--- src/rtl/store_pkg.sv ---
// rtl/store_pkg.sv - size encodings, FSM states and lane constants for the store narrowing path
package store_pkg;

  localparam logic [1:0] SZ_BYTE = 2'b00;
  localparam logic [1:0] SZ_HALF = 2'b01;
  localparam logic [1:0] SZ_WORD = 2'b10;
  localparam logic [1:0] SZ_ILL  = 2'b11;

  localparam logic [1:0] IDLE  = 2'd0;
  localparam logic [1:0] BEAT0 = 2'd1;
  localparam logic [1:0] BEAT1 = 2'd2;

  localparam int BE_W = 4;

endpackage

--- src/rtl/store_lane_align.sv ---
// rtl/store_lane_align.sv - shifts a masked store value and its byte mask across two word lanes
module store_lane_align
  import store_pkg::*;
#(
  parameter int DATA_W = 32
) (
  input  logic [1:0]          size,
  input  logic [1:0]          offset,
  input  logic [DATA_W-1:0]   data,
  output logic [2*BE_W-1:0]   be8,
  output logic [2*DATA_W-1:0] d64,
  output logic                split,
  output logic                illegal
);

  logic [BE_W-1:0]   mask;
  logic [DATA_W-1:0] masked;

  always_comb begin
    mask = 4'b0000;
    case (size)
      SZ_BYTE: mask = 4'b0001;
      SZ_HALF: mask = 4'b0011;
      SZ_WORD: mask = 4'b1111;
      default: mask = 4'b0000;
    endcase
  end

  // Only the low bytes of rt belong to the store; upper bytes must not leak into other lanes.
  assign masked  = data & {{8{mask[3]}}, {8{mask[2]}}, {8{mask[1]}}, {8{mask[0]}}};
  assign be8     = {4'b0000, mask} << offset;
  assign d64     = {{DATA_W{1'b0}}, masked} << {offset, 3'b000};
  assign split   = |be8[2*BE_W-1:BE_W];
  assign illegal = (size == SZ_ILL);

endmodule

--- src/rtl/store_narrow_unit.sv ---
// rtl/store_narrow_unit.sv - MEM-stage store unit: narrows, aligns and splits stores into word beats
module store_narrow_unit
  import store_pkg::*;
#(
  parameter int ADDR_W = 32,
  parameter int DATA_W = 32
) (
  input  logic              clock,
  input  logic              reset_n,
  input  logic              req_valid,
  output logic              req_ready,
  input  logic [1:0]        req_size,
  input  logic [ADDR_W-1:0] req_addr,
  input  logic [DATA_W-1:0] req_data,
  output logic              mem_wr_en,
  output logic [ADDR_W-1:0] mem_addr,
  output logic [DATA_W-1:0] mem_wdata,
  output logic [BE_W-1:0]   mem_be,
  input  logic              mem_ack,
  output logic              stall,
  output logic              done,
  output logic              err_size
);

  logic [1:0]          state;
  logic [2*BE_W-1:0]   be8;
  logic [2*DATA_W-1:0] d64;
  logic                split;
  logic                illegal;
  logic [ADDR_W-1:0]   base;
  logic                split_q;
  logic [ADDR_W-1:0]   b1_addr;
  logic [DATA_W-1:0]   b1_wdata;
  logic [BE_W-1:0]     b1_be;

  store_lane_align #(.DATA_W(DATA_W)) u_align (
    .size    (req_size),
    .offset  (req_addr[1:0]),
    .data    (req_data),
    .be8     (be8),
    .d64     (d64),
    .split   (split),
    .illegal (illegal)
  );

  assign base      = {req_addr[ADDR_W-1:2], 2'b00};
  assign req_ready = (state == IDLE);
  assign stall     = (state != IDLE);
  assign mem_wr_en = (state != IDLE);

  always_ff @(posedge clock or negedge reset_n) begin
    if (!reset_n) begin
      state     <= IDLE;
      mem_addr  <= '0;
      mem_wdata <= '0;
      mem_be    <= '0;
      split_q   <= 1'b0;
      b1_addr   <= '0;
      b1_wdata  <= '0;
      b1_be     <= '0;
      done      <= 1'b0;
      err_size  <= 1'b0;
    end else begin
      done     <= 1'b0;
      err_size <= 1'b0;
      case (state)
        IDLE: begin
          if (req_valid) begin
            if (illegal) begin
              err_size <= 1'b1;
            end else begin
              // Both beats are latched now so later req_* changes cannot disturb the store.
              mem_addr  <= base;
              mem_wdata <= d64[DATA_W-1:0];
              mem_be    <= be8[BE_W-1:0];
              b1_addr   <= base + ADDR_W'(4);
              b1_wdata  <= d64[2*DATA_W-1:DATA_W];
              b1_be     <= be8[2*BE_W-1:BE_W];
              split_q   <= split;
              state     <= BEAT0;
            end
          end
        end
        BEAT0: begin
          if (mem_ack) begin
            if (split_q) begin
              mem_addr  <= b1_addr;
              mem_wdata <= b1_wdata;
              mem_be    <= b1_be;
              state     <= BEAT1;
            end else begin
              mem_wdata <= '0;
              mem_be    <= '0;
              done      <= 1'b1;
              state     <= IDLE;
            end
          end
        end
        BEAT1: begin
          if (mem_ack) begin
            mem_wdata <= '0;
            mem_be    <= '0;
            done      <= 1'b1;
            state     <= IDLE;
          end
        end
        default: state <= IDLE;
      endcase
    end
  end

endmodule

--- config.mk ---
export PLATFORM = ihp-sg13g2
export DESIGN_NAME = store_narrow_unit
export DESIGN_NICKNAME = d
export VERILOG_FILES = /design/src/rtl/store_pkg.sv /design/src/rtl/store_lane_align.sv /design/src/rtl/store_narrow_unit.sv
export SDC_FILE = /design/constraint.sdc
export NUM_CORES = 1
export LEC_CHECK = 0
export ABC_AREA = 0
export BUFFER_PORTS_ARGS = -buffer_cell sg13g2_buf_1
export CAP_MARGIN = 20
export CORE_AREA = 25 25 204 207
export CTS_BUF_LIST = sg13g2_buf_16
export DETAILED_ROUTE_END_ITERATION = 10
export DIE_AREA = 0 0 229 232
export SLEW_MARGIN = 20
export SYNTH_ARGS = -nofsm -noshare
export SYNTH_HDL_FRONTEND = slang
export SYNTH_SLANG_ARGS = --single-unit
--- constraint.sdc ---
create_clock -name clock -period 2.5 [get_ports clock]
set_input_delay 0.125 -clock clock [delete_from_list [all_inputs] [get_ports clock]]
set_output_delay 0.125 -clock clock [all_outputs]
set_load 0.01 [all_outputs]
--- ihp-sg13g2_excerpts/config.mk ---
# Excerpt of ihp-sg13g2/config.mk
# A value set with ?= is a default, which the design's own settings replace.
export DONT_USE_CELLS += \
sg13g2_lgcp_1 \
sg13g2_sighold \
sg13g2_slgcp_1 \
sg13g2_dfrbp_2
export IO_PLACER_V ?= Metal2
export IO_PLACER_H ?= Metal3
export MIN_ROUTING_LAYER    ?= Metal2
export MAX_ROUTING_LAYER    ?= Metal5
--- ihp-sg13g2_excerpts/tech.lef ---
# Excerpt of ihp-sg13g2/lef/sg13g2_tech.lef
LAYER Metal1
  TYPE ROUTING ;
  DIRECTION HORIZONTAL ;
  PITCH 0.42 ;
  WIDTH 0.16 ;
END Metal1
LAYER Metal2
  TYPE ROUTING ;
  DIRECTION VERTICAL ;
  PITCH 0.48 ;
  WIDTH 0.20 ;
END Metal2
LAYER Metal3
  TYPE ROUTING ;
  DIRECTION HORIZONTAL ;
  PITCH 0.42 ;
  WIDTH 0.20 ;
END Metal3
LAYER Metal4
  TYPE ROUTING ;
  DIRECTION VERTICAL ;
  PITCH 0.48 ;
  WIDTH 0.20 ;
END Metal4
LAYER Metal5
  TYPE ROUTING ;
  DIRECTION HORIZONTAL ;
  PITCH 0.42 ;
  WIDTH 0.20 ;
END Metal5
# Excerpt of ihp-sg13g2/lef/sg13g2_stdcell.lef
SITE CoreSite
  CLASS CORE ;
  SIZE 0.48 BY 3.78 ;
END CoreSite
--- ihp-sg13g2_excerpts/setRC.tcl ---
# Excerpt of ihp-sg13g2/setRC.tcl
# kohm/um and pF/um, for estimates until the routed wires are extracted.
set_layer_rc -layer Metal2 -resistance 2.53519E-03 -capacitance 1.69121E-04
set_layer_rc -layer Metal3 -resistance 1.54329E-03 -capacitance 1.82832E-04
set_layer_rc -layer Metal4 -resistance 6.31424E-04 -capacitance 1.66454E-04
set_layer_rc -layer Metal5 -resistance 6.84051E-04 -capacitance 8.57431E-05
set_wire_rc -signal -resistance 2.07259E-03 -capacitance 1.73072E-04
set_wire_rc -clock -resistance 2.48603E-03 -capacitance 1.44812E-04
--- ihp-sg13g2_excerpts/cells.lib ---
/* Parts of the Liberty data used for synthesis and timing (excerpt, values as in the source). It
   holds, for a selection of cell families, the type with the most total area after synthesis (run
   1). Some cells of the worst setup path after synthesis (run 1) are included. Some of that path's
   arcs have their delay table, with only the index points near the path's slews and loads. The
   other tables are samples, cut to their first index points. Everything else is left out. */
/* ihp-sg13g2/lib/sg13g2_stdcell_typ_1p20V_25C.lib */
library (sg13g2_stdcell_typ_1p20V_25C) {
  delay_model : table_lookup;
  capacitive_load_unit (1,pf);
  leakage_power_unit : "1pW";
  time_unit : "1ns";
  voltage_unit : "1V";
  nom_temperature : 25;
  nom_voltage : 1.2;
  operating_conditions (sg13g2_stdcell_typ_1p20V_25C) {
    process : 1;
    temperature : 25;
    voltage : 1.2;
  }
  lu_table_template (TIMING_DELAY_7x7ds1) {
    variable_1 : input_net_transition;
    variable_2 : total_output_net_capacitance;
  }
  power_lut_template (passive_POWER_7x1ds1) {
    variable_1 : input_transition_time;
  }
  cell (sg13g2_and2_1) {
    area : 9.072;
    pin (X) {
      direction : "output";
      function : "(A*B)";
      timing () {
        related_pin : "B";
        timing_sense : positive_unate;
        timing_type : combinational;
        cell_rise (TIMING_DELAY_7x7ds1) {
          index_1 ("0.0186, 0.0966, 0.174");
          index_2 ("0.001, 0.0234");
          values ( \
            "0.0708644, 0.139707", \
            "0.101782, 0.171414", \
            "0.12286, 0.19369" \
          );
        }
      }
    }
    pin (A) {
      direction : "input";
      capacitance : 0.00254256;
    }
    pin (B) {
      direction : "input";
      capacitance : 0.00253612;
    }
  }
  cell (sg13g2_buf_4) {
    area : 14.5152;
    pin (X) {
      direction : "output";
      function : "A";
      timing () {
        related_pin : "A";
        timing_sense : positive_unate;
        timing_type : combinational;
        cell_fall (TIMING_DELAY_7x7ds1) {
          index_1 ("0.0186, 0.0966, 0.174");
          index_2 ("0.001, 0.0936");
          values ( \
            "0.0624446, 0.126646", \
            "0.0998451, 0.165055", \
            "0.124525, 0.191821" \
          );
        }
      }
    }
    pin (A) {
      direction : "input";
      capacitance : 0.00370215;
    }
  }
  cell (sg13g2_dfrbpq_1) {
    area : 48.9888;
    cell_leakage_power : 510.516;
    pin (Q) {
      direction : "output";
      function : "IQ";
      timing () {
        related_pin : "CLK";
        timing_sense : non_unate;
        timing_type : rising_edge;
        cell_rise (TIMING_DELAY_7x7ds1) {
          index_1 ("0.0186, 0.0966");
          index_2 ("0.001, 0.0234, 0.039");
          values ( \
            "0.156312, 0.221556, 0.264872", \
            "0.193883, 0.259702, 0.303134" \
          );
        }
      }
    }
    pin (CLK) {
      direction : "input";
      capacitance : 0.00276968;
      internal_power () {
        rise_power (passive_POWER_7x1ds1) {
          index_1 ("0.0186, 0.0966, 0.174");
          values ( \
            "0.0110468, 0.0106605, 0.0106869" \
          );
        }
      }
    }
    pin (D) {
      direction : "input";
      capacitance : 0.00141962;
    }
    pin (RESET_B) {
      direction : "input";
      capacitance : 0.00508666;
    }
    ff (IQ,IQN) {
      clear : "RESET_B'";
      clocked_on : "CLK";
      next_state : "D";
    }
  }
  cell (sg13g2_mux2_1) {
    area : 18.144;
    cell_leakage_power : 246.339;
    pin (X) {
      direction : "output";
      function : "(!S*A0)+(S*A1)";
    }
    pin (A0) {
      direction : "input";
      capacitance : 0.00278055;
    }
    pin (A1) {
      direction : "input";
      capacitance : 0.00288461;
    }
    pin (S) {
      direction : "input";
      capacitance : 0.00505031;
    }
  }
  cell (sg13g2_nand2_1) {
    area : 7.2576;
    cell_leakage_power : 81.2456;
    pin (Y) {
      direction : "output";
      function : "!(A*B)";
      timing () {
        related_pin : "B";
        timing_sense : negative_unate;
        timing_type : combinational;
        cell_fall (TIMING_DELAY_7x7ds1) {
          index_1 ("0.0186, 0.0966, 0.174");
          index_2 ("0.001, 0.0234, 0.039");
          values ( \
            "0.0350609, 0.128175, 0.191859", \
            "0.0596944, 0.16506, 0.229528", \
            "0.0739712, 0.196359, 0.264002" \
          );
        }
      }
    }
    pin (A) {
      direction : "input";
      capacitance : 0.00288593;
    }
    pin (B) {
      direction : "input";
      capacitance : 0.00297812;
    }
  }
  cell (sg13g2_o21ai_1) {
    area : 9.072;
    cell_leakage_power : 126.64;
    pin (Y) {
      direction : "output";
      function : "!((A1+A2)*B1)";
    }
    pin (A1) {
      direction : "input";
      capacitance : 0.00337155;
    }
    pin (A2) {
      direction : "input";
      capacitance : 0.0033406;
    }
    pin (B1) {
      direction : "input";
      capacitance : 0.00320963;
    }
  }
}
# Word level (Yosys, flattened, before mapping)
# Cells that the tools add are included.
[totals]
latch_bits = 0
romBits = 0
ramBits = 0
out_inout_bits = 73
memories = 0
reg_bits = 141
[op_classes]
eq_ne = 10
magnitude_cmp = 0
muxes = 31
bitwise = 2
div = 0
shifts = 2
reduce_logical = 10
addsub = 1
mul = 0
[ops]
columns = ["cell", "count"]
rows = [
  ["$mux W32", 9],
  ["$pmux W32 S3", 1],
  ["$pmux W32 S2", 1],
  ["$shl A32 B5 Y64", 1],
  ["$add A32 B3 Y32 const B", 1],
  ["$and A32 B32 Y32", 1],
  ["$pmux W4 S3", 2],
  ["$mux W4", 5],
  ["$mux W2", 5],
  ["$ne A2 B2 Y1 const B", 5],
  ["$reduce_and A5 Y1", 2],
  ["$shl A4 B2 Y8", 1],
  ["$eq A2 B2 Y1 const B", 3],
  ["$mux W1", 6],
  ["$pmux W2 S3", 1],
  ["$eq A2 B1 Y1 const B", 2],
  ["$logic_not A2 Y1", 2],
  ["$reduce_and A4 Y1", 1],
  ["$reduce_bool A2 Y1", 2],
  ["$reduce_or A4 Y1", 1],
  ["$reduce_and A3 Y1", 1],
  ["$reduce_bool A3 Y1", 1],
  ["$pmux W1 S2", 1],
  ["$not A1 Y1", 1],
]

# Longest topological paths before layout
# Gate-level depths: netlist (run 1).
[logic_depth]
depth_word = 7
mapped_depth = 10

# Cells and area by module
# From an unflattened synthesis (run 1), not the netlist that was laid out.
[hier_totals]
hier_cells = 880
area_unflattened_um2 = 14691.2
[modules_own_cells]
columns = ["module", "cells_each", "area_per_inst_um2", "n_inst"]
rows = [
  ["store_narrow_unit", 673, 12432.2, 1],
  ["store_lane_align", 207, 2258.9, 1],
]

# Worst setup path before layout (run 1)
# Ideal clock, no wire load.
[synth_path]
kind = "flip-flop to flip-flop"
startpoint = "register state[0]"
endpoint = "register mem_addr[10]"
stages_incl_launch_ff = 10
period_less_slack_ns = 1.152
path_slack_ns = 1.348
t_required_ns = 2.382
arrival_time_ns = 1.034
cell_sequence = "dfrbpq_1 -> nor2b_1 -> buf_1 -> and2_1 -> buf_4 -> nand2_1 -> and2_1 -> buf_1 -> buf_4 -> mux2_1"
[synth_between]
elab_chain_len = 3
elab_cells_between_ends = 9
cone_classes = "eq/ne: 5; mux: 1; reduce/logical: 3"
[synth_lines]
columns = ["element", "line_no", "text"]
rows = [
  ["start, declared", "store_narrow_unit.sv:25", "logic [1:0] state;"],
  ["start signal, assigned", "store_narrow_unit.sv:53", "state <= IDLE;"],
  ["start signal, assigned", "store_narrow_unit.sv:80", "state <= BEAT0;"],
  ["start signal, assigned", "store_narrow_unit.sv:90", "state <= BEAT1;"],
  ["$eq A2 B1 Y1 or $logic_not A2 Y1 (tied branches)", "store_narrow_unit.sv:66", "case (state)"],
  ["$ne A2 B2 Y1 (no line) or $reduce_bool A2 Y1 (tied branches)", "-", ""],
  ["$reduce_and A5 Y1 (no line)", "-", ""],
  ["end signal, assigned", "store_narrow_unit.sv:73", "mem_addr <= base;"],
  ["end signal, assigned", "store_narrow_unit.sv:87", "mem_addr <= b1_addr;"],
  ["end, declared", "store_narrow_unit.sv:16", "output logic [ADDR_W-1:0] mem_addr,"],
]
# Parallel ways exist; a longest one is shown, timed or not.
# A chain may end at the register's enable or synchronous reset.

# Final worst setup path (run 1)
[layout_path]
startpoint = "register state[0]"
endpoint = "register mem_wdata[12]"
[layout_between]
elab_chain_len = 3
elab_cells_between_ends = 10
cone_classes = "eq/ne: 6; mux: 1; reduce/logical: 3"
[layout_lines]
columns = ["element", "line_no", "text"]
rows = [
  ["$eq A2 B2 Y1, or another cell as far along", "store_narrow_unit.sv:66", ""],
  ["$ne A2 B2 Y1 (no line) or $reduce_bool A3 Y1 (tied branches)", "-", ""],
  ["$reduce_and A5 Y1 (no line)", "-", ""],
  ["end signal, assigned", "store_narrow_unit.sv:74", "mem_wdata <= d64[DATA_W-1:0];"],
  ["end signal, assigned", "store_narrow_unit.sv:88", "mem_wdata <= b1_wdata;"],
  ["end, declared", "store_narrow_unit.sv:17", "output logic [DATA_W-1:0] mem_wdata,"],
]
# Parallel ways exist; a longest one is shown, timed or not.

# Use of the excerpt's cells after synthesis (run 1)
[synth_cells_by_type]
columns = ["cell_type", "count", "total_area_um2"]
rows = [
  ["dfrbpq_1", 127, 6221.6],
  ["mux2_1", 77, 1397.1],
  ["o21ai_1", 77, 698.5],
  ["nand2_1", 73, 529.8],
  ["and2_1", 13, 117.9],
  ["buf_4", 8, 116.1],
  ["other types (24)", 298, 2883.2],
  ["all cells", 673, 11964.3],
]

# Slew, load and delay along the worst setup path after synthesis (run 1)
# Ideal clock, no wire load.
[synth_path_start]
kind = "flip-flop to flip-flop"
launch_clk_at_ns = 0.0000
[synth_arcs]
columns = ["cell_type", "arc", "edges", "input_slew_ns", "fanout", "load_pF", "arc_delay_ns"]
rows = [
  ["dfrbpq_1", "CLK -> Q", "rise -> rise", 0.0000, 5, 0.0165, 0.1925],
  ["nor2b_1", "B_N -> Y", "rise -> rise", 0.0768, 1, 0.0023, 0.1045],
  ["buf_1", "A -> X", "rise -> rise", 0.0458, 4, 0.0095, 0.0862],
  ["and2_1", "B -> X", "rise -> rise", 0.0492, 1, 0.0039, 0.0918],
  ["buf_4", "A -> X", "rise -> rise", 0.0307, 10, 0.0297, 0.1008],
  ["nand2_1", "B -> Y", "rise -> fall", 0.0468, 2, 0.0056, 0.0640],
  ["and2_1", "B -> X", "fall -> fall", 0.0464, 1, 0.0022, 0.0774],
  ["buf_1", "A -> X", "fall -> fall", 0.0197, 3, 0.0106, 0.0769],
  ["buf_4", "A -> X", "fall -> fall", 0.0425, 10, 0.0500, 0.1081],
  ["mux2_1", "S -> X", "fall -> rise", 0.0525, 1, 0.0014, 0.1313],
]
[synth_capture]
arrival_time_ns = 1.0335
t_required_ns = 2.3818
path_slack_ns = 1.3483

==> results of run 1 <==
## worst min-delay path by stage
stage	to	from	depth (start not counted)
global route	b1_wdata[22]	req_data[30]	3
finish	b1_wdata[17]	req_data[25]	3
CTS	b1_wdata[18]	req_data[26]	3
detailed placement	b1_addr[7]	b1_addr[7]	2
floorplan	state[1]	mem_ack	1
global placement	b1_addr[7]	b1_addr[7]	2
## area by class of cell
cell class,instances,area share [%]
clock inverters,1,0.0358
flip-flops and latches,127,40.9
tie cells,2,0.0954
multi-input cells,466,33.3
inverters,22,0.787
clock buffers,49,14.6
repair buffers,215,10.3
## stage by stage
stage / hold slack, ns / utilization [%] / total power [uW] / instances
after floorplan: 0.206 / - / 5060 / 674
after global placement: 0.272 / 41.0 / 5700 / 832
after detailed placement: 0.276 / 41.0 / 5720 / 832
after CTS: 0.0400 / 48.0 / 9490 / 882
after global routing: 0.0502 / 48.0 / 9800 / 882
final: 0.0580 / 48.0 / 9400 / 882
## placed cells by master, fill, tap and decap left out, types with 20 or more instances in the layout
| master | instances |
|---|---|
| buf_1 | 214 |
| dfrbpq_1 | 127 |
| o21ai_1 | 77 |
| mux2_1 | 77 |
| nand2_1 | 73 |
| nor2_1 | 51 |
| buf_16 | 49 |
| a21oi_1 | 44 |
| a22oi_1 | 44 |
| inv_1 | 23 |
| xor2_1 | 20 |
## where the power goes
part	switching, uW	internal, uW
sequential	244	3820
clock	904	2830
combinational	873	724
## state kept, by name, summed over array words and instances, names as in the netlist
signal     count
b1_addr       30
b1_be          3
b1_wdata      24
done           1
err_size       1
mem_addr      30
mem_be         4
mem_wdata     32
state          2
## worst max-delay path: stages (launching register included)
cell      delay, ns
dfrbpq_1       0.20
nor2_1         0.16
nand3_1        0.32
nand2_1        0.27
buf_1          0.17
buf_2          0.14
buf_1          0.16
nor2_1         0.06
a21oi_1        0.06
## cells by family (layout without fill, tap and decap cells)
kind of cell	after synthesis	after routing
xor+xnor	30	30
simple gates	191	191
buf+inv	79	287
compound gates	167	167
mux	78	78
other cells	1	2
flops	127	127
## per-layer routing
layer   track usage [%]  vias up  wire, um
Metal1                -     2869         -
Metal2             16.3     2480     14200
Metal3             11.6       94     12700
Metal4           0.0978        0       542
Metal5                0        -         0
==> flow_summary.yaml, run 1 <==
status:
  outcome: "finished, violations left"
  violations: "fanout limit"
route:
  wl_per_cell_um: 31.1
  viasPerCell: 6.17
  post-route-drc-count: 0
  vias: 5443
  drtIter0Drc: 320
  dr.pass1.iters: 4
  ant_nets: 0
  drt-total-wl_um: 27500
power_and_ir_drop:
  ir_drop_mv: 7.45
  power_density_nw_per_um2: 617
  p_leak_uw: 1.14
worst_setup_path:
  timing.rr.end: "mem_wdata[12]"
  cp-end-kind: "register"
  arrival_ns: 1.82
  worstSetupPathType: "reg -> reg"
  crit_required_ns: 2.66
  cp-start-kind: "register"
  cp_max_fo: 8
  crit_end: "mem_wdata[12]"
  ff2ff_path_depth: 8
  rr_startpoint: "state[0]"
  cp-startpoint: "state[0]"
  rrSetupSlack_ns: 0.84
hold_path:
  hp-class: "in -> reg"
cells_and_area:
  layout-drive-gt1-share_pct: 6.46
  synthToLayoutAreaGrowth_pct: 27.2
  fin_nets: 953
  n_antenna_cell: 0
  fin_area_um2: 15200
  nFillCells: 1835
  multi_input_area_um2: 5070
  seq_area_um2: 6220
synth:
  ys_seq_area_share_pct: 52.0
  synth-xor-area-share_pct: 3.64
  synth_comb_area_leader: "simple AND/OR/NAND/NOR gates"
  synth_compound_area_share_pct: 13.4
  yosysWarnings: 1
  ys_top_cells_by_count: "127 x dfrbpq_1, 77 x mux2_1, 77 x o21ai_1"
  synth_seq_cells: 127
  avgSynthCellArea_um2: 17.8
  yosysMostFrequentCell: "dfrbpq_1"
  synth_ff_type: "dfrbpq_1"
  synth_mux_area_share_pct: 11.8
  syn_area_um2: 12000
  synth_cell_types: 30
  synth_cells: 673
  yosysTopAreaCell: "dfrbpq_1"
  synthSimpleGateAreaFrac_pct: 13.5
  ys_top_cells_by_area: "dfrbpq_1 52%, mux2_1 12%, o21ai_1 5.8%, nand2_1 4.4%, a22oi_1 4.0%"
  synth_top_area_share_pct: 52.0
clocking:
  cts_resized: 0
  clkTransAtPathRegs_ns: 0.02
  cts_hold_buf: 0
  cts_tree: "built"
  numCtsBuffers: 49
  clk_latency_ns: 0.29
  post-cts-setup-buffers: 0
  cts.sinks: 127
  htreeDepth: 5
  cts_root_buffer: "buf_16"
  cts_buffer_depth: 3
sta:
  max_freq_mhz: 601
  tns_ns: 0
  slew_headroom_pct: 85.9
  tightest_slew_ns: 0.353
  finalCritPeriodShare_pct: 66.5
  setup_viol: 0
  finalMaxSlewViolations: 0
  finClkSkew_ns: 0.00818
  post-route-min-period_ns: 1.66
  layout_setup_ws_ns: 0.836
  drv_fanout: 1
  hold_viol_final: 0
  rsz0062_at_grt: "false"
placement:
  dp_slack_ns: 0.739
  post-dp-hpwl_um: 22100
  portBuffers: 140
  dpl_cell_area_um2: 13000
  place.gp.congestion: 0.581
floorplan:
  pin_count: 143
  core_area_um2: 31700
  dieArea_um2: 53100
  core.rowCount: 47
  tapCellCount: 0
  die_w_um: 229
  die_h_um: 232
  initial_core_util_pct: 37.7
global_route:
  grt_usage_pct: 6.88
  grt_pass1_wl_um: 41100
  grt_antenna_before_repair: 0
  grt_start_max_net_pins: 17
  overflow: 0
  first_global_vias: 5701
flow_run:
  cap_violations: 0
No activity file was read; power rests on OpenSTA's default activity.
==> run 2, diff against run 1 <==
clock period = 1.7 ns   (was 2.5 ns; I/O delays follow)
==> run 2 against run 1 <==
The flow still finishes with violations (fanout limit). Combinational power is 50% higher. Critical endpoint is now mem_wdata[18]. Global-route usage is 0.073 points higher. Final cell count is 1.2% higher. Worst hold slack worse by 0.029 ns.
==> flow_summary.yaml, run 2 (same netlist as run 1, synthesis figures left out) <==
power_and_ir_drop:
  p_leak_uw: 1.14
  power_frac_seq_pct: 43.0
  clkPwrFrac_pct: 39.7
  swShare_pct: 21.6
  power_density_nw_per_um2: 901
  combPwrFrac_pct: 17.3
  p_sw_uw: 3000
  ir_drop_mv: 12.4
  cellInternalPower_uw: 10900
sta:
  max_freq_mhz: 716
  rsz0062_at_grt: "false"
  drv_fanout: 1
  setup_viol: 0
  finalMaxSlewViolations: 0
  tightest_slew_ns: 0.414
  slew_headroom_pct: 83.5
  post-route-min-period_ns: 1.40
  layout_setup_ws_ns: 0.303
  finClkSkew_ns: 0.00666
  tns_ns: 0
  hold_viol_final: 0
  finalCritPeriodShare_pct: 82.2
global_route:
  first_global_vias: 5732
  grt_pass1_wl_um: 41700
  overflow: 0
  grt_usage_pct: 6.96
  grt_antenna_before_repair: 0
  grt_start_max_net_pins: 17
floorplan:
  dieArea_um2: 53100
  core_area_um2: 31700
  die_w_um: 229
  tapCellCount: 0
  pin_count: 143
  initial_core_util_pct: 37.7
  core.rowCount: 47
  die_h_um: 232
cells_and_area:
  top_regs: "mem_wdata x32, b1_addr x30, mem_addr x30"
  final_cell_mix: "206 x buf_1, 127 x dfrbpq_1, 77 x o21ai_1, 77 x mux2_1, 73 x nand2_1"
  top_register: "mem_wdata"
  synthToLayoutAreaGrowth_pct: 29.0
  n_antenna_cell: 0
  fin_area_um2: 15400
  fin_nets: 964
  largest_reg_flops: 32
  layout-drive-gt1-share_pct: 7.95
  final_common_cell: "buf_1"
placement:
  place.gp.congestion: 0.584
  post-dp-hpwl_um: 22200
  portBuffers: 140
  dpl_cell_area_um2: 13100
  dp_slack_ns: 0.278
worst_setup_path:
  cp-start-kind: "register"
  worstSetupPathType: "reg -> reg"
  cp_max_fo: 8
  arrival_ns: 1.56
  cp-end-kind: "register"
  crit_required_ns: 1.86
flow_run:
  cap_violations: 0
route:
  wl_metal3_um: 12800
  dr.pass1.iters: 4
  drt-metal2-wl_um: 14100
  post-route-drc-count: 0
  drtIter0Drc: 236
  wl_metal4_um: 733
  wl_per_cell_um: 31.0
  drt-total-wl_um: 27700
  viasPerCell: 6.16
  vias: 5499
  ant_nets: 0
status:
  violations: "fanout limit"
  outcome: "finished, violations left"
clocking:
  cts.sinks: 127
  cts_root_buffer: "buf_16"
  cts_buffer_depth: 3
  clk_latency_ns: 0.28
  htreeDepth: 5
  cts_tree: "built"
  clkTransAtPathRegs_ns: 0.02
  numCtsBuffers: 49
hold_path:
  hp-class: "in -> reg"
[run 2: what timing repair did]
item	in CTS	in global routing
setup buffers	0	0
hold buffers	5	0
endpoints found under the hold margin	5	0
resized for setup	0	0
[run 2: final timing paths]
check | start | end | slack (ns) | cells after the start
worst min-delay path | req_data[29] | b1_wdata[21] | 0.03 | 3
worst max register to register | state[0] | mem_wdata[18] | 0.30 | 7
max in group asynchronous | reset_n | mem_wdata[7] | 1.01 | 4
min in group asynchronous | reset_n | b1_wdata[16] | 0.16 | 1
worst max-delay path | state[0] | mem_wdata[18] | 0.30 | 7
worst min register to register | b1_addr[13] | b1_addr[13] | 0.28 | 2
[run 2: worst max-delay path: stages (launching register included)]
cell and delay [ns]:
dfrbpq_1 0.22, nor2b_1 0.13, and2_1 0.23, buf_1 0.20, buf_1 0.20, a22oi_1 0.12, o21ai_1 0.06, mux2_1 0.12
[run 2: power groups by stage]
stage / sequential [uW] / combinational [uW] / clock (uW)
after floorplan: 6080 / 1360 / 0
after global placement: 6010 / 2430 / 0
after detailed placement: 6010 / 2460 / 0
after CTS: 6000 / 2480 / 5560
after global routing: 6090 / 2690 / 5720
final: 5980 / 2400 / 5520
[run 2: cell type report]
class                   instances  area (um2)
clock buffers                  49        2220
repair buffers                226        1780
fillers                      1778       16300
clock inverters                 1        5.44
tie cells                       2        14.5
flip-flops and latches        127        6220
multi-input cells             466        5070
inverters                      22         120
[run 2: stage by stage]
| stage | util, % | total power [uW] | hold WS [ns] | cells |
|---|---|---|---|---|
| floorplan | - | 7440 | 0.166 | 674 |
| global placement | 41.4 | 8430 | 0.271 | 838 |
| detailed placement | 41.4 | 8460 | 0.276 | 838 |
| CTS | 48.7 | 14000 | 0.00382 | 893 |
| global route | 48.7 | 14500 | 0.0147 | 893 |
| finish | 48.7 | 13900 | 0.0287 | 893 |
[run 2: routing by layer]
metal	vias to the layer above	share of wire (%)	global-route usage, %
Metal2	2479	51	16.4
Metal4	4	2.6	0.204
Metal3	133	46	11.6
Metal1	2883	-	-
Metal5	-	0.061	0
==> run 3, diff against run 2 <==
ABC_AREA = 1   (was 0)
CORE_AREA = 25 25 201 204   (was 25 25 204 207)
DIE_AREA = 0 0 226 229   (was 0 0 229 232)
clock period = 1.3 ns   (was 1.7 ns; I/O delays follow)
==> run 3 against run 2 <==
Critical endpoint is now b1_addr[30]. The flow finishes with violations (fanout limit, setup timing). Sequential share of layout area down 2.0 points. Critical path type is now in -> reg. Combinational power up 45%. Final cell count up 22%. Clock skew up 0.00089 ns.
==> flow_summary.yaml, run 3 <==
hold_path:
  hp-class: "in -> reg"
sta:
  post-route-min-period_ns: 1.35
  setup_viol: 5
  finClkSkew_ns: 0.00755
  slew_headroom_pct: 88.0
  tightest_slew_ns: 0.302
  whs_ns: 0.0302
  rsz0062_at_grt: "true"
  max_freq_mhz: 741
  finalCritPeriodShare_pct: 104
  layout_setup_ws_ns: -0.0491
  tns_ns: -0.142
  hold_viol_final: 0
  drv_fanout: 1
  finalMaxSlewViolations: 0
route:
  drt-metal2-wl_um: 15300
  drtIter0Drc: 348
  post-route-drc-count: 0
  vias: 6344
  ant_nets: 0
  top_layer: "Metal4"
  viasPerCell: 5.84
  wl_metal4_um: 743
  drt-total-wl_um: 29700
  dr.pass1.iters: 4
  wl_per_cell_um: 27.3
  wl_metal3_um: 13600
power_and_ir_drop:
  ir_drop_mv: 25.5
  power_frac_seq_pct: 42.1
  swShare_pct: 23.5
  cellInternalPower_uw: 14200
  p_leak_uw: 1.01
  power_uw: 18500
  power_density_nw_per_um2: 1140
  clkPwrFrac_pct: 39.0
  combPwrFrac_pct: 18.8
  p_sw_uw: 4350
synth:
  ys_seq_area_share_pct: 53.7
  synth_mux_area_share_pct: 0
  syn_area_um2: 11600
  yosysTopAreaCell: "dfrbpq_1"
  yosysMostFrequentCell: "dfrbpq_1"
  synth-xor-area-share_pct: 0.877
  yosysWarnings: 1
  synth_compound_area_share_pct: 19.8
  synth_cell_types: 23
  ys_top_cells_by_area: "dfrbpq_1 54%, o21ai_1 8.3%, nand2_1 6.6%, a21oi_1 5.8%, inv_1 4.8%"
  synth_ff_type: "dfrbpq_1"
  synthSimpleGateAreaFrac_pct: 17.7
  ys_top_cells_by_count: "127 x dfrbpq_1, 106 x o21ai_1, 105 x nand2_1"
  avgSynthCellArea_um2: 14.9
  synth_comb_area_leader: "compound AO/OA/AOI/OAI gates"
  synth_cells: 777
  synth_seq_cells: 127
  synth_top_area_share_pct: 53.7
placement:
  dpl_cell_area_um2: 13600
  place.gp.congestion: 0.519
  post-dp-hpwl_um: 23500
  place_inst: 1021
  portBuffers: 140
floorplan:
  core.rowCount: 46
  pin_count: 143
  dieArea_um2: 51800
  initial_core_util_pct: 38.0
  tapCellCount: 0
  die_w_um: 226
  die_h_um: 229
  core_area_um2: 30500
worst_setup_path:
  arrival_ns: 1.51
  cp_max_fo: 4
  cp-end-kind: "register"
  worstSetupPathType: "in -> reg"
  cp-start-kind: "input pin"
  crit_required_ns: 1.47
cells_and_area:
  top_register: "mem_wdata"
  fin_area_um2: 16200
  largest_reg_flops: 32
  synthToLayoutAreaGrowth_pct: 40.1
  n_antenna_cell: 0
  final_cell_mix: "234 x buf_1, 127 x dfrbpq_1, 106 x o21ai_1"
  final_cells: 1086
  top_regs: "mem_wdata x32, b1_addr x30, mem_addr x30"
  layout-drive-gt1-share_pct: 12.5
  final_common_cell: "buf_1"
  fin_nets: 1157
  nFillCells: 1741
global_route:
  overflow: 0
  grt_antenna_before_repair: 0
  grt_usage_pct: 7.61
  grt_pass1_wl_um: 44600
  first_global_vias: 6657
  grt_start_max_net_pins: 17
clocking:
  clk_latency_ns: 0.29
  htreeDepth: 5
  cts.sinks: 127
  cts_buffer_depth: 3
  cts_tree: "built"
  clkTransAtPathRegs_ns: 0.02
  numCtsBuffers: 49
  cts_root_buffer: "buf_16"
status:
  outcome: "finished, violations left"
  violations: "fanout limit, setup timing"
flow_run:
  cap_violations: 0
[run 3: final cells by class]
type	instances	area [um2]	share of cell area, %
clock buffer	49	2220	13.7
sequential	127	6220	38.3
tie	2	14.5	0.0894
clock inverter	1	5.44	0.0335
multi-input combinational	498	4470	27.5
inverter	103	572	3.52
timing repair buffer	306	2720	16.8
[run 3: repair_timing]
item	CTS	global route
resized for setup	9	31
hold buffers	11	1
setup endpoints to repair	8	80
setup buffers	1	3
hold endpoints to repair	11	1
pin swaps	0	1
[run 3: routing by layer]
layer | global-route usage [%] | vias to the layer above
Metal1 | - | 3318
Metal2 | 18.6 | 2910
Metal3 | 12.4 | 116
Metal4 | 0.146 | 0
Metal5 | 0 | -
[run 3: stage by stage]
step	util (%)	setup WS, ns
floorplan	-	-0.0704
global placement	44.6	-0.246
detailed placement	44.7	-0.328
CTS	52.8	0.00162
global route	53.3	-0.153
finish	53.3	-0.0491
[run 3: logic make-up (layout without fill, tap and decap cells)]
| family | after synthesis | in the layout |
|---|---|---|
| flops | 127 | 127 |
| buf+inv | 151 | 459 |
| other cells | 1 | 2 |
| compound gates | 239 | 239 |
| simple gates | 252 | 252 |
| xor+xnor | 7 | 7 |
[run 3: critical path, cell delays in order]
cell and delay [ns]:
buf_16 0.05, nand2_2 0.06, nor3_2 0.10, nand4_1 0.11
buf_2 0.11, nor3_2 0.09, nand4_1 0.19, nor3_2 0.16
nand3_1 0.11, buf_4 0.11, nor3_2 0.08, nand3_1 0.14
nand2_2 0.05, nand2_2 0.05, nand2_2 0.03
[run 3: worst paths after layout]
path                               from      endpoint  slack (ns)  depth (start not counted)
max                         req_addr[2]   b1_addr[30]       -0.05                         15
min                           req_valid      err_size        0.03                          4
max reg2reg                    state[0]    b1_addr[4]        0.07                          8
min reg2reg                mem_wdata[1]  mem_wdata[1]        0.28                          2
max in group asynchronous       reset_n  mem_wdata[4]        0.76                          3
min in group asynchronous       reset_n  b1_wdata[17]        0.30                          2
[run 3: power groups by stage]
| stage | combinational (uW) | clock (uW) | sequential (uW) |
|---|---|---|---|
| 2_1_floorplan | 1620 | 0 | 7930 |
| 3_3_place_gp | 3310 | 0 | 7830 |
| 3_5_place_dp | 3380 | 0 | 7840 |
| 4_1_cts | 3470 | 7280 | 7820 |
| 5_1_grt | 3950 | 7480 | 7930 |
| 6_report | 3490 | 7230 | 7810 |
